File: src/rtl/ps2_host_tx_sequencer.sv
// ps2_host_tx_sequencer: host-to-device PS/2 command transmitter.
// Inhibits the PS/2 clock, issues request-to-send, shifts out
// {stop, odd parity, data} on device clock falling edges, checks the ACK
// and releases the bus.
// Optional feature macro: PS2_TX_RETRY_EN -- when defined, a NACK or timeout
// triggers up to MAX_RETRIES full re-sends before the failure is reported.
module ps2_host_tx_sequencer #(
  parameter int INHIBIT_CYCLES = 5000,
  parameter int TIMEOUT_CYCLES = 750000,
  parameter int MAX_RETRIES    = 2
) (
  input  logic       clk,
  input  logic       rst,
  input  logic [7:0] cmd_data,
  input  logic       cmd_valid,
  output logic       cmd_ready,
  input  logic       rx_busy,
  input  logic       ps2_clk_in,
  input  logic       ps2_data_in,
  output logic       ps2_clk_oe,
  output logic       ps2_data_oe,
  output logic       busy,
  output logic       tx_done,
  output logic       tx_err,
  output logic [1:0] err_code
);

  localparam int CNT_MAX = (INHIBIT_CYCLES > TIMEOUT_CYCLES) ? INHIBIT_CYCLES : TIMEOUT_CYCLES;
  localparam int CW      = $clog2(CNT_MAX + 1);

  typedef enum logic [2:0] {
    ST_IDLE,
    ST_INHIBIT,
    ST_RTS,
    ST_SHIFT,
    ST_ACK,
    ST_RELEASE,
    ST_FAIL
  } state_t;

  state_t state;
  state_t state_next;

  logic          clk_s1;
  logic          clk_s2;
  logic          clk_prev;
  logic          data_s1;
  logic          data_s2;
  logic          lines_idle;
  logic          fe;
  logic [CW-1:0] cyc_cnt;
  logic [3:0]    edge_cnt;
  logic [9:0]    shift_reg;
  logic [7:0]    cmd_reg;
  logic          tx_bit;
  logic          accept;
  logic          inhibit_done;
  logic          timeout;
  logic          timed_now;
  logic          timed_next;
  logic          nack;
  logic          retry_ok;

  // A falling edge of the synchronised device clock advances the frame
  assign fe           = clk_prev & ~clk_s2;
  assign accept       = cmd_valid & cmd_ready;
  assign inhibit_done = (cyc_cnt == CW'(INHIBIT_CYCLES - 1));
  assign timeout      = (cyc_cnt == CW'(TIMEOUT_CYCLES - 1));
  assign timed_now    = state inside {ST_RTS, ST_SHIFT, ST_ACK, ST_RELEASE};
  assign timed_next   = state_next inside {ST_RTS, ST_SHIFT, ST_ACK, ST_RELEASE};
  assign nack         = (state == ST_ACK) & fe & data_s2;

  // Pad synchronisers; idle bus reads high so reset values avoid a false edge
  always_ff @(posedge clk or negedge rst) begin
    if (!rst) begin
      clk_s1     <= 1'b1;
      clk_s2     <= 1'b1;
      clk_prev   <= 1'b1;
      data_s1    <= 1'b1;
      data_s2    <= 1'b1;
      lines_idle <= 1'b0;
    end else begin
      clk_s1     <= ps2_clk_in;
      clk_s2     <= clk_s1;
      clk_prev   <= clk_s2;
      data_s1    <= ps2_data_in;
      data_s2    <= data_s1;
      lines_idle <= clk_s2 & data_s2;
    end
  end

`ifdef PS2_TX_RETRY_EN
  localparam int RW = (MAX_RETRIES < 1) ? 1 : $clog2(MAX_RETRIES + 1);
  logic [RW-1:0] retry_cnt;

  // Count re-attempts of the current command; cleared on every accept
  always_ff @(posedge clk or negedge rst) begin
    if (!rst) begin
      retry_cnt <= '0;
    end else if (accept) begin
      retry_cnt <= '0;
    end else if (state == ST_FAIL && retry_ok) begin
      retry_cnt <= retry_cnt + RW'(1);
    end
  end

  assign retry_ok = (int'(retry_cnt) < MAX_RETRIES);
`else
  // Every failure is final; the comparison is constant false for any legal MAX_RETRIES
  assign retry_ok = (MAX_RETRIES < 0);
`endif

  // State register
  always_ff @(posedge clk or negedge rst) begin
    if (!rst) begin
      state <= ST_IDLE;
    end else begin
      state <= state_next;
    end
  end

  // Next-state decode; timeout only applies once the device owns the clock
  always_comb begin
    state_next = state;
    case (state)
      ST_IDLE: begin
        if (accept) state_next = ST_INHIBIT;
      end
      ST_INHIBIT: begin
        if (inhibit_done) state_next = ST_RTS;
      end
      ST_RTS: begin
        if (fe)           state_next = ST_SHIFT;
        else if (timeout) state_next = ST_FAIL;
      end
      ST_SHIFT: begin
        if (fe && edge_cnt == 4'd9) state_next = ST_ACK;
        else if (timeout)           state_next = ST_FAIL;
      end
      ST_ACK: begin
        if (fe)           state_next = data_s2 ? ST_FAIL : ST_RELEASE;
        else if (timeout) state_next = ST_FAIL;
      end
      ST_RELEASE: begin
        if (lines_idle)   state_next = ST_IDLE;
        else if (timeout) state_next = ST_FAIL;
      end
      ST_FAIL: begin
        state_next = retry_ok ? ST_INHIBIT : ST_IDLE;
      end
      default: state_next = ST_IDLE;
    endcase
  end

  // Output decode; a shifted 1 releases the data line, FAIL releases both
  always_comb begin
    ps2_clk_oe  = 1'b0;
    ps2_data_oe = 1'b0;
    tx_done     = 1'b0;
    tx_err      = 1'b0;
    busy        = (state != ST_IDLE);
    cmd_ready   = (state == ST_IDLE) & ~rx_busy;
    case (state)
      ST_INHIBIT: ps2_clk_oe  = 1'b1;
      ST_RTS:     ps2_data_oe = 1'b1;
      ST_SHIFT:   ps2_data_oe = ~tx_bit;
      ST_RELEASE: tx_done     = lines_idle;
      ST_FAIL:    tx_err      = ~retry_ok;
      default:    ;
    endcase
  end

  // Datapath: phase counter, frame shifter, edge counter and error code
  always_ff @(posedge clk or negedge rst) begin
    if (!rst) begin
      cyc_cnt   <= '0;
      edge_cnt  <= '0;
      shift_reg <= '1;
      cmd_reg   <= '0;
      tx_bit    <= 1'b1;
      err_code  <= 2'b00;
    end else begin
      // Inhibit and the RTS..RELEASE window are timed separately
      if ((state == ST_INHIBIT && state_next == ST_INHIBIT) || (timed_now && timed_next)) begin
        cyc_cnt <= cyc_cnt + CW'(1);
      end else begin
        cyc_cnt <= '0;
      end

      if (accept) begin
        cmd_reg  <= cmd_data;
        err_code <= 2'b00;
      end

      // The frame is rebuilt from the latched byte on every attempt
      if (state == ST_INHIBIT) begin
        shift_reg <= {1'b1, ~^cmd_reg, cmd_reg};
        edge_cnt  <= '0;
        tx_bit    <= 1'b1;
      end else if (fe && (state == ST_RTS || state == ST_SHIFT)) begin
        tx_bit    <= shift_reg[0];
        shift_reg <= {1'b1, shift_reg[9:1]};
        edge_cnt  <= edge_cnt + 4'd1;
      end else if (fe && state == ST_ACK) begin
        edge_cnt  <= edge_cnt + 4'd1;
      end

      if (state_next == ST_FAIL && state != ST_FAIL) begin
        err_code <= nack ? 2'b01 : 2'b10;
      end
    end
  end

endmodule

File: config.mk
export PLATFORM = asap7
export DESIGN_NAME = ps2_host_tx_sequencer
export DESIGN_NICKNAME = d
export VERILOG_FILES = /design/src/rtl/ps2_host_tx_sequencer.sv
export SDC_FILE = /design/constraint.sdc
export NUM_CORES = 1
export LEC_CHECK = 0
export BUFFER_PORTS_ARGS = -buffer_cell BUFx2_ASAP7_75t_R
export CAP_MARGIN = 10
export CORE_MARGIN = 2
export CORE_UTILIZATION = 45
export CORNER = WC
export DETAILED_ROUTE_END_ITERATION = 16
export GPL_TIMING_DRIVEN = 0
export PLACE_DENSITY = 0.72
export SKIP_CTS_REPAIR_TIMING = 1
export SKIP_LAST_GASP = 1
export SYNTH_ARGS = -nofsm -noshare
export SYNTH_HDL_FRONTEND = slang
export SYNTH_SLANG_ARGS = --single-unit
export TNS_END_PERCENT = 50
File: constraint.sdc
# times in ps, capacitances in fF
create_clock -name clk -period 1195 [get_ports clk]
set_clock_uncertainty 15 [all_clocks]
set_input_delay 0 -clock clk [delete_from_list [all_inputs] [get_ports clk]]
set_output_delay 0 -clock clk [all_outputs]
set_load 0.5 [all_outputs]
==> results of run 1 <==
area by class of cell:
cell class,instances,area share [%]
clock inverters,2,0.336
well taps,70,3.92
plain buffers,14,2.24
flip-flops and latches,53,38.6
clock buffers,6,0.841
inverters,36,3.08
tie cells,53,4.46
repair buffers,68,10.0
multi-input cells,183,36.5
critical path, stage by stage, from the launching register on:
cell and delay [ps]:
DFFASRHQNx1 110, BUFx6f 41, OR4x2 80, OR5x2 101, OR3x2 72, OR3x2 72
OR5x1 84, XOR2x2 55, AND4x2 50
Yosys cell counts (10+ instances only):
master        n
OR3x1        12
AND3x1       11
NAND2x1      15
DFFASRHQNx1  53
NOR2x1       16
AO21x1       32
AND4x1       10
AND5x1       12
INVx1        35
BUFx2        12
XNOR2x2      10
worst max-delay path by stage:
stage | startpoint | to | slack [ps] | depth (start not counted)
2_1_floorplan | cyc_cnt[0] | cyc_cnt[19] | 523 | 8
3_3_place_gp | cyc_cnt[0] | cyc_cnt[19] | 504 | 8
3_5_place_dp | cyc_cnt[0] | cyc_cnt[19] | 502 | 8
4_1_cts | cyc_cnt[0] | cyc_cnt[19] | 490 | 8
5_1_grt | cyc_cnt[0] | cyc_cnt[19] | 476 | 8
6_report | cyc_cnt[0] | cyc_cnt[19] | 488 | 8
layer usage:
metal | track usage [%] | up-vias
M6 | 0 | 0
M3 | 9.47 | 153
M2 | 12.2 | 1736
M1 | - | 1192
M4 | 1.23 | 13
M7 | 0 | -
M5 | 1.46 | 0
power groups by stage:
stage | sequential, W | clock, W | combinational [W]
after floorplan | 0.0000502 | 0 | 0.0000424
after global placement | 0.0000509 | 0 | 0.0000467
after detailed placement | 0.0000512 | 0 | 0.0000475
after CTS | 0.0000502 | 0.0000181 | 0.0000477
after global routing | 0.0000508 | 0.0000193 | 0.0000553
final | 0.0000502 | 0.0000178 | 0.0000528
stage by stage:
stage,instances,total power [W]
after global routing,485,0.000125
final,485,0.000121
after CTS,439,0.000116
after detailed placement,431,0.0000987
after floorplan,339,0.0000927
after global placement,430,0.0000976
cell families after synthesis:
logic type                synth area share [%]
AOI/OAI and AO/OA                         13.3
xor gates and xnor gates                  6.13
buffers and inverters                     6.61
DFF                                       48.0
other                                    0.104
and+or+nand+nor                           25.9
==> metrics, run 1 <==
Synth Warn #=1; DIE HEIGHT=approximately 14 µm; critical path fanouts, max=8; crit path DAT=approximately 750 ps; area share of the leading cell type in the synthesized netlist=approximately 48%; commonest non-fill, non-tap cells in the layout=BUFx2, DFFASRHQNx1, TIEHIx1, INVx1, AO21x1; placed cell areas=roughly 48 µm²; Cell Area, Synth=between 40 and 50 µm²; Power Dens Cells=2320 nW/µm²; final net count=between 400 and 500; Tmin final=roughly 710 ps; Placer Congestion=a little under 0.6; WHS=around 8.2 ps; Hold Path Class=in -> async; gr usage total=approximately 5%; Max transition margin=a little under two fifths; multi-input gate area in the final layout=19.0 µm²; Std-Cell Rows=35; root buf cell=BUFx2; most common cell after layout, fill and taps aside=BUFx2; largest net degree at the start of global routing=28; R2R Path End=cyc_cnt[19]; Post-synth ARST share=100%; peak supply drop=roughly 0.00083 V; clock sinks=53; Peak Freq=between 1000 and 1500 MHz; H-tree depth=2; R2R cell count=8; Switching Fraction=around a third; drt drc=0; Sw Pwr=about 0.000040 W; Max-cap violations=0; clock network power share=between 10 and 15%; Post-DP HPWL=between 500 and 600 µm; Final Hold Viols=0; Critical R2R Launch=cyc_cnt[0]; via count=3094; GR Overflow Total=0; Final Max Tran Viols=0; RSZ-0062 raised after global routing=false; M3 WL=a little under 400 µm; ratio of cells with drive above 1 in the final layout=35.2%; Final setup viols=0; CP required=approximately 1200 ps; Initial Util=46.4%; design area=between 50 and 60 µm²; clk buf depth=2; first-pass GRT wire length=approximately 1200 µm; max reg flops=20; post-synthesis register bit count=between 50 and 60; vias in the first global route=between 2000 and 3000; CTS tree=built; Inserted Clock Buffers=5; I/O Buffers=21; register area=20.1 µm²; worst skew pair latency=88 ps; largest cells by area after synthesis=DFFASRHQNx1, AO21x1, XNOR2x2; Most used DFF post-synth=DFFASRHQNx1; kind of critical path=reg -> reg; worst slew pin tran=slightly below 200 ps; clock-pin transition on the worst setup and hold timing paths=73 ps; DR iter-0 viols=96; CP endpoint kind=flip-flop; DRT Wirelength=around 790 µm; Startpoint Class=flip-flop; routed length on M2=~310 µm; sequential power share=41.6%; period utilization=roughly 59%; Setup TNS Final=0 ps; Area growth syn-to-layout=24.2%; Seq/Total Area, Yosys=a little under half; pre-CTS WS=about 500 ps; fin worst setup slack=roughly 490 ps; Gate Count Post-Synth=approximately 290; DRT Pass-1 Iters=3; cell taking the most area after synthesis=DFFASRHQNx1; core area=90.3 µm²; utilization after layout=57.6%; syn avg cell area=0.146 µm²; Leakage=523 nW; Cell variety after synth=33; M4 routed WL=about 68 µm; P_int=0.0000806 W; antenna cells=0; uppermost layer routed=M5; wire per inst=around 1.6 µm; full die area=approximately 190 µm²; Final ANT Viol Nets=0; fill count=between 400 and 500; status=finished, final reports clean; DR vias/cell=around 6.4; combinational share of power=43.7%; Ports=22; die width=between 10 and 15 µm; r2r setup slk=between 400 and 500 ps
Note: power is estimated with default switching activity, not from simulation.
==> inputs of run 2 (changes only) <==
- clock period: 1195 -> 690 ps (I/O delays scaled with it)
==> metrics, run 2 (synthesized netlist as in run 1, its figures left out) <==
CP max stage cell=DFFASRHQNx1; design area=52.3 µm² (+0.56%); root buf cell=BUFx2; peak supply drop=0.00143 V (+73%); CP required=738 ps (-505 ps); commonest non-fill, non-tap cells in the layout=BUFx2, DFFASRHQNx1, TIEHIx1, INVx1, AO21x1; DRT Pass-1 Iters=3 (unchanged); most common cell after layout, fill and taps aside=BUFx2; antenna cells=0 (unchanged); full die area=186 µm² (unchanged); Hold Path Class=in -> async; I/O Buffers=21 (unchanged); Initial Util=46.4% (unchanged); max reg flops=20 (unchanged); Inserted Clock Buffers=5 (unchanged); Final setup viols=0 (unchanged); M2 Resource Use GR=12.2% (unchanged); DRT Wirelength=792 µm (+0.64%); Placer Congestion=0.582 (unchanged); Final Max Tran Viols=0 (unchanged); die width=13.6 µm (unchanged); core area=90.3 µm² (unchanged); gr usage total=4.98% (unchanged); pre-CTS WS=-2.74 ps (-505 ps); Std-Cell Rows=35 (unchanged); clock-pin transition on the worst setup and hold timing paths=73 ps (about the same); Max transition margin=38.6% (+0.25 points); Final ANT Viol Nets=0 (unchanged); RSZ-0062 raised after global routing=false; H-tree depth=2 (unchanged); critical-path cell list=BUFx6f, OR4x2, OR5x2, OR3x2, OR3x2, OR5x1, XOR2x2, AND4x2; vias in the first global route=2604 (unchanged); Leakage=529 nW (+1.2%); fin worst setup slack=19.0 ps (-469 ps); worst path bufs/invs=1 (unchanged); CP peak stage delay=109 ps (about the same); worst skew pair latency=88 ps (about the same); critical path fanouts, max=8 (unchanged); Final Power=0.000209 W (+73%); CP delay by family, top=simple AND/OR/NAND/NOR gates; DR iter-0 viols=100 (+4.2%); Power Dens Cells=3990 nW/µm² (+72%); CP endpoint kind=flip-flop; drt drc=0 (unchanged); cell repeated most along the worst path=OR3x2; worst slew pin tran=196 ps (-0.791 ps); wire per inst=1.62 µm (-0.19%); Peak Freq=1490 MHz (+5.4%); Max-cap violations=0 (unchanged); crit path DAT=719 ps (-36 ps); WHS=7.81 ps (-0.338 ps); Final Hold Viols=0 (unchanged); DIE HEIGHT=13.6 µm (unchanged); kind of critical path=reg -> reg; CTS tree=built; placed cell areas=48.1 µm² (unchanged); GRT M4 Usage=1.23% (unchanged); clock sinks=53 (unchanged); ratio of cells with drive above 1 in the final layout=35.8% (+0.62 points); fin cells=489 (+0.82%); Area growth syn-to-layout=24.9%; clk buf depth=2 (unchanged); via count=3139 (+1.5%); final net count=432 (+0.93%); Tmin final=671 ps (-36.4 ps); GR Overflow Total=0 (unchanged); DR vias/cell=6.42 (+0.62%); first-pass GRT wire length=1230 µm (unchanged); Post-DP HPWL=555 µm (unchanged); Ports=22 (unchanged); M3 global-route usage=9.47% (unchanged); status=finished, final reports clean; Startpoint Class=flip-flop; # placed instances=431 (unchanged); largest net degree at the start of global routing=28 (unchanged); GRT Max-Usage Layer=M2; period utilization=97.2% (+38 points)
## run 2: cell count changes in the layout (fill, tap and decap cells not counted), sizes merged
cell / delta
BUF: +4
## run 2: through the flow
step                      utilization [%]  setup TNS [ps]
after floorplan                         -               0
after global placement               52.8           -1.16
after detailed placement             53.2           -2.74
after CTS                            53.9           -14.7
after global routing                 57.9               0
final                                57.9               0
## run 2: where the power goes
part / internal (W) / total [W] / switching [W]
Clock: 0.00000838 / 0.0000308 / 0.0000224
Combinational: 0.0000563 / 0.0000912 / 0.0000345
Sequential: 0.0000749 / 0.0000868 / 0.0000118
Total: 0.000140 / 0.000209 / 0.0000688
## run 2: path summary, 6_finish.rpt
check | startpoint | end | slack (ps) | depth (start not counted)
setup reg to reg | cyc_cnt[0] | cyc_cnt[19] | 19 | 8
min in group clk | cmd_valid | err_code[1] | 14 | 5
hold reg to reg | data_s1 | data_s2 | 50 | 1
max in group asynchronous | rst | clk_s1 | 499 | 6
setup / recovery | cyc_cnt[0] | cyc_cnt[19] | 19 | 8
hold / removal | rst | cyc_cnt[16] | 8 | 5
## run 2: per-layer routing
layer	wire, µm	vias to the layer above
M5	24	0
M6	0	0
M1	-	1200
M4	76	15
M3	386	175
M7	0	-
M2	305	1749
## run 2: worst min-delay path: cells and delay by family
family   cells  cell delay, ps
buf+inv      5             174
## run 2: cell type report
type                    instances  area, µm²
flip-flops and latches         53       20.1
well taps                      70       2.04
multi-input cells             183       19.0
clock inverters                 2      0.175
repair buffers                 72       5.51
fillers                       489       38.0
inverters                      36       1.60
plain buffers                  14       1.17
clock buffers                   6      0.437
tie cells                      53       2.32
==> inputs of run 3 (changes only) <==
- ABC_AREA: default -> 1
==> metrics, run 3 <==
DR iter-0 viols=99 (-1.0%); wire per inst=1.51 µm (-6.6%); Max transition margin=61.3% (+23 points); ratio of cells with drive above 1 in the final layout=36.4% (+0.64 points); via count=3185 (+1.5%); M3 global-route usage=8.64% (-0.83 points); drt drc=0 (unchanged); GRT M4 Usage=1.89% (+0.65 points); Startpoint Class=flip-flop; Commonest cells post-synth=DFFASRHQNx1, INVx1, NAND2x1; DRT Wirelength=809 µm (+2.1%); clock-pin transition on the worst setup and hold timing paths=77 ps (+4 ps); WHS=13.1 ps (+5.31 ps); multi-input gate area in the final layout=23.1 µm² (+22%); CP endpoint kind=flip-flop; GR Overflow Total=0 (unchanged); commonest non-fill, non-tap cells in the layout=BUFx2, DFFASRHQNx1, TIEHIx1, INVx1, NAND2x1; core area=101 µm² (+12%); routed length on M2=333 µm (+9.2%); post-synthesis register bit count=53 (unchanged); full die area=202 µm² (+8.7%); GRT Max-Usage Layer=M2; Peak Freq=1910 MHz (+28%); cell with the most instances after synthesis=DFFASRHQNx1; clock sinks=53 (unchanged); Cell Area, Synth=47.1 µm² (+12%); M4 routed WL=70 µm (-7.9%); fill count=526 (+7.6%); hold path depth=6; Final Max Tran Viols=0 (unchanged); vias in the first global route=2664 (+2.3%); Critical R2R Launch=state[0]; M2 Resource Use GR=11.8% (-0.34 points); Initial Util=46.4% (+0.059 points); largest net degree at the start of global routing=27 (-3.6%); critical path fanouts, max=10 (+2); Final setup viols=0 (unchanged); worst hold start=ps2_clk_in; Std-Cell Rows=37 (+5.7%); gr usage total=4.82% (-0.16 points); DIE HEIGHT=14.2 µm (+4.3%); CTS tree=built; RSZ-0062 raised after global routing=false; Post-synth ARST share=100% (unchanged); Placer Congestion=0.562 (-3.5%); area share of the leading cell type in the synthesized netlist=42.7% (-5.3 points); syn avg cell area=0.145 µm² (-0.72%); Post-DP HPWL=585 µm (+5.5%); root buf cell=BUFx2; placed cell areas=53.7 µm² (+12%); design area=58.4 µm² (+12%); most common cell after layout, fill and taps aside=BUFx2; worst slew pin tran=124 ps (-72.7 ps); R2R Path End=cyc_cnt[0]; Synth Warn #=1 (unchanged); Final ANT Viol Nets=0 (unchanged); Seq/Total Area, Yosys=42.7% (-5.3 points); M3 WL=390 µm (+1.0%); DR vias/cell=5.95 (-7.3%); CP required=734 ps (-4 ps); Ports=22 (unchanged); peak supply drop=0.00106 V (-26%); Hold Path Class=in -> reg; Gate Count Post-Synth=325 (+13%); Leakage=678 nW (+28%); R2R cell count=10 (+2); Setup TNS Final=0 ps (unchanged); first-pass GRT wire length=1270 µm (+3.3%); Tmin final=524 ps (-147 ps); Max-cap violations=0 (unchanged); DRT Pass-1 Iters=3 (unchanged); Power Dens Cells=1760 nW/µm² (-56%); antenna cells=0 (unchanged); largest cells by area after synthesis=DFFASRHQNx1, NAND2x1, AOI21x1; kind of critical path=reg -> reg; max reg flops=20 (unchanged); cell taking the most area after synthesis=DFFASRHQNx1; H-tree depth=2 (unchanged); I/O Buffers=21 (unchanged); Most used DFF post-synth=DFFASRHQNx1; status=finished, final reports clean; clk buf depth=2 (unchanged); Cell variety after synth=36 (+9.1%); crit path DAT=568 ps (-151 ps); Area growth syn-to-layout=24.0%; final net count=474 (+9.7%); worst skew pair latency=90 ps (+2 ps); WHS Endpoint=clk_s1; period utilization=75.9% (-21 points); Final Hold Viols=0 (unchanged); r2r setup slk=166 ps (+147 ps); Inserted Clock Buffers=5 (unchanged); die width=14.2 µm (+4.3%); register area=20.1 µm² (unchanged)
-- run 3: cell families after synthesis --
kind of cell | after synthesis | share of synthesized area, %
DFF | 53 | 42.7
and+or+nand+nor | 113 | 24.2
other | 1 | 0.0929
buffers and inverters | 61 | 8.24
xor gates and xnor gates | 23 | 7.83
AOI/OAI and AO/OA | 74 | 17.0
-- run 3: critical path, stage by stage, from the launching register on --
cell	delay, ps
DFFASRHQNx1	154
NAND3x1	65
INVx2	23
NAND2x1	26
NOR2x1	30
AOI21x1	33
NAND2x2	30
AOI21x1	30
NAND2x2	28
BUFx12f	36
AOI21x1	19
-- run 3: layout make-up --
cell class	instances	share of cell area, %
tap	74	3.70
tie	53	3.97
sequential	53	34.4
inverter	50	4.22
timing repair buffer	76	10.3
buffer	11	2.42
clock inverter	1	0.150
clock buffer	7	1.32
multi-input combinational	210	39.5
-- run 3: routing by layer --
metal / part of all wire [%] / up-vias
M6: 0 / 0
M3: 48 / 123
M2: 41 / 1806
M4: 8.7 / 14
M5: 1.9 / 0
M7: 0 / -
M1: - / 1242
-- run 3: worst max-delay path by stage --
stage	startpoint	end	slack (ps)	cells past startpoint
after floorplan	state[0]	cyc_cnt[0]	216	10
after global placement	state[0]	cyc_cnt[14]	192	10
after detailed placement	state[0]	cyc_cnt[0]	186	10
after CTS	state[0]	cyc_cnt[0]	169	10
after global routing	state[0]	cyc_cnt[7]	144	10
final	state[0]	cyc_cnt[0]	166	10
-- run 3: report_power, final --
group	internal (W)	switching [W]
Combinational	0.00000712	0.00000610
Sequential	0.0000487	0.00000120
Clock	0.0000161	0.0000227
-- run 3: per-stage QoR --
stage / power (W) / worst slack (ps) / std cells / utilization [%]
CTS: 0.000100 / 169 / 482 / 53.8
finish: 0.000103 / 166 / 535 / 57.6
floorplan: 0.0000580 / 216 / 377 / -
global route: 0.000107 / 144 / 535 / 57.6
detailed placement: 0.0000621 / 186 / 474 / 52.9
global placement: 0.0000610 / 192 / 472 / 52.3
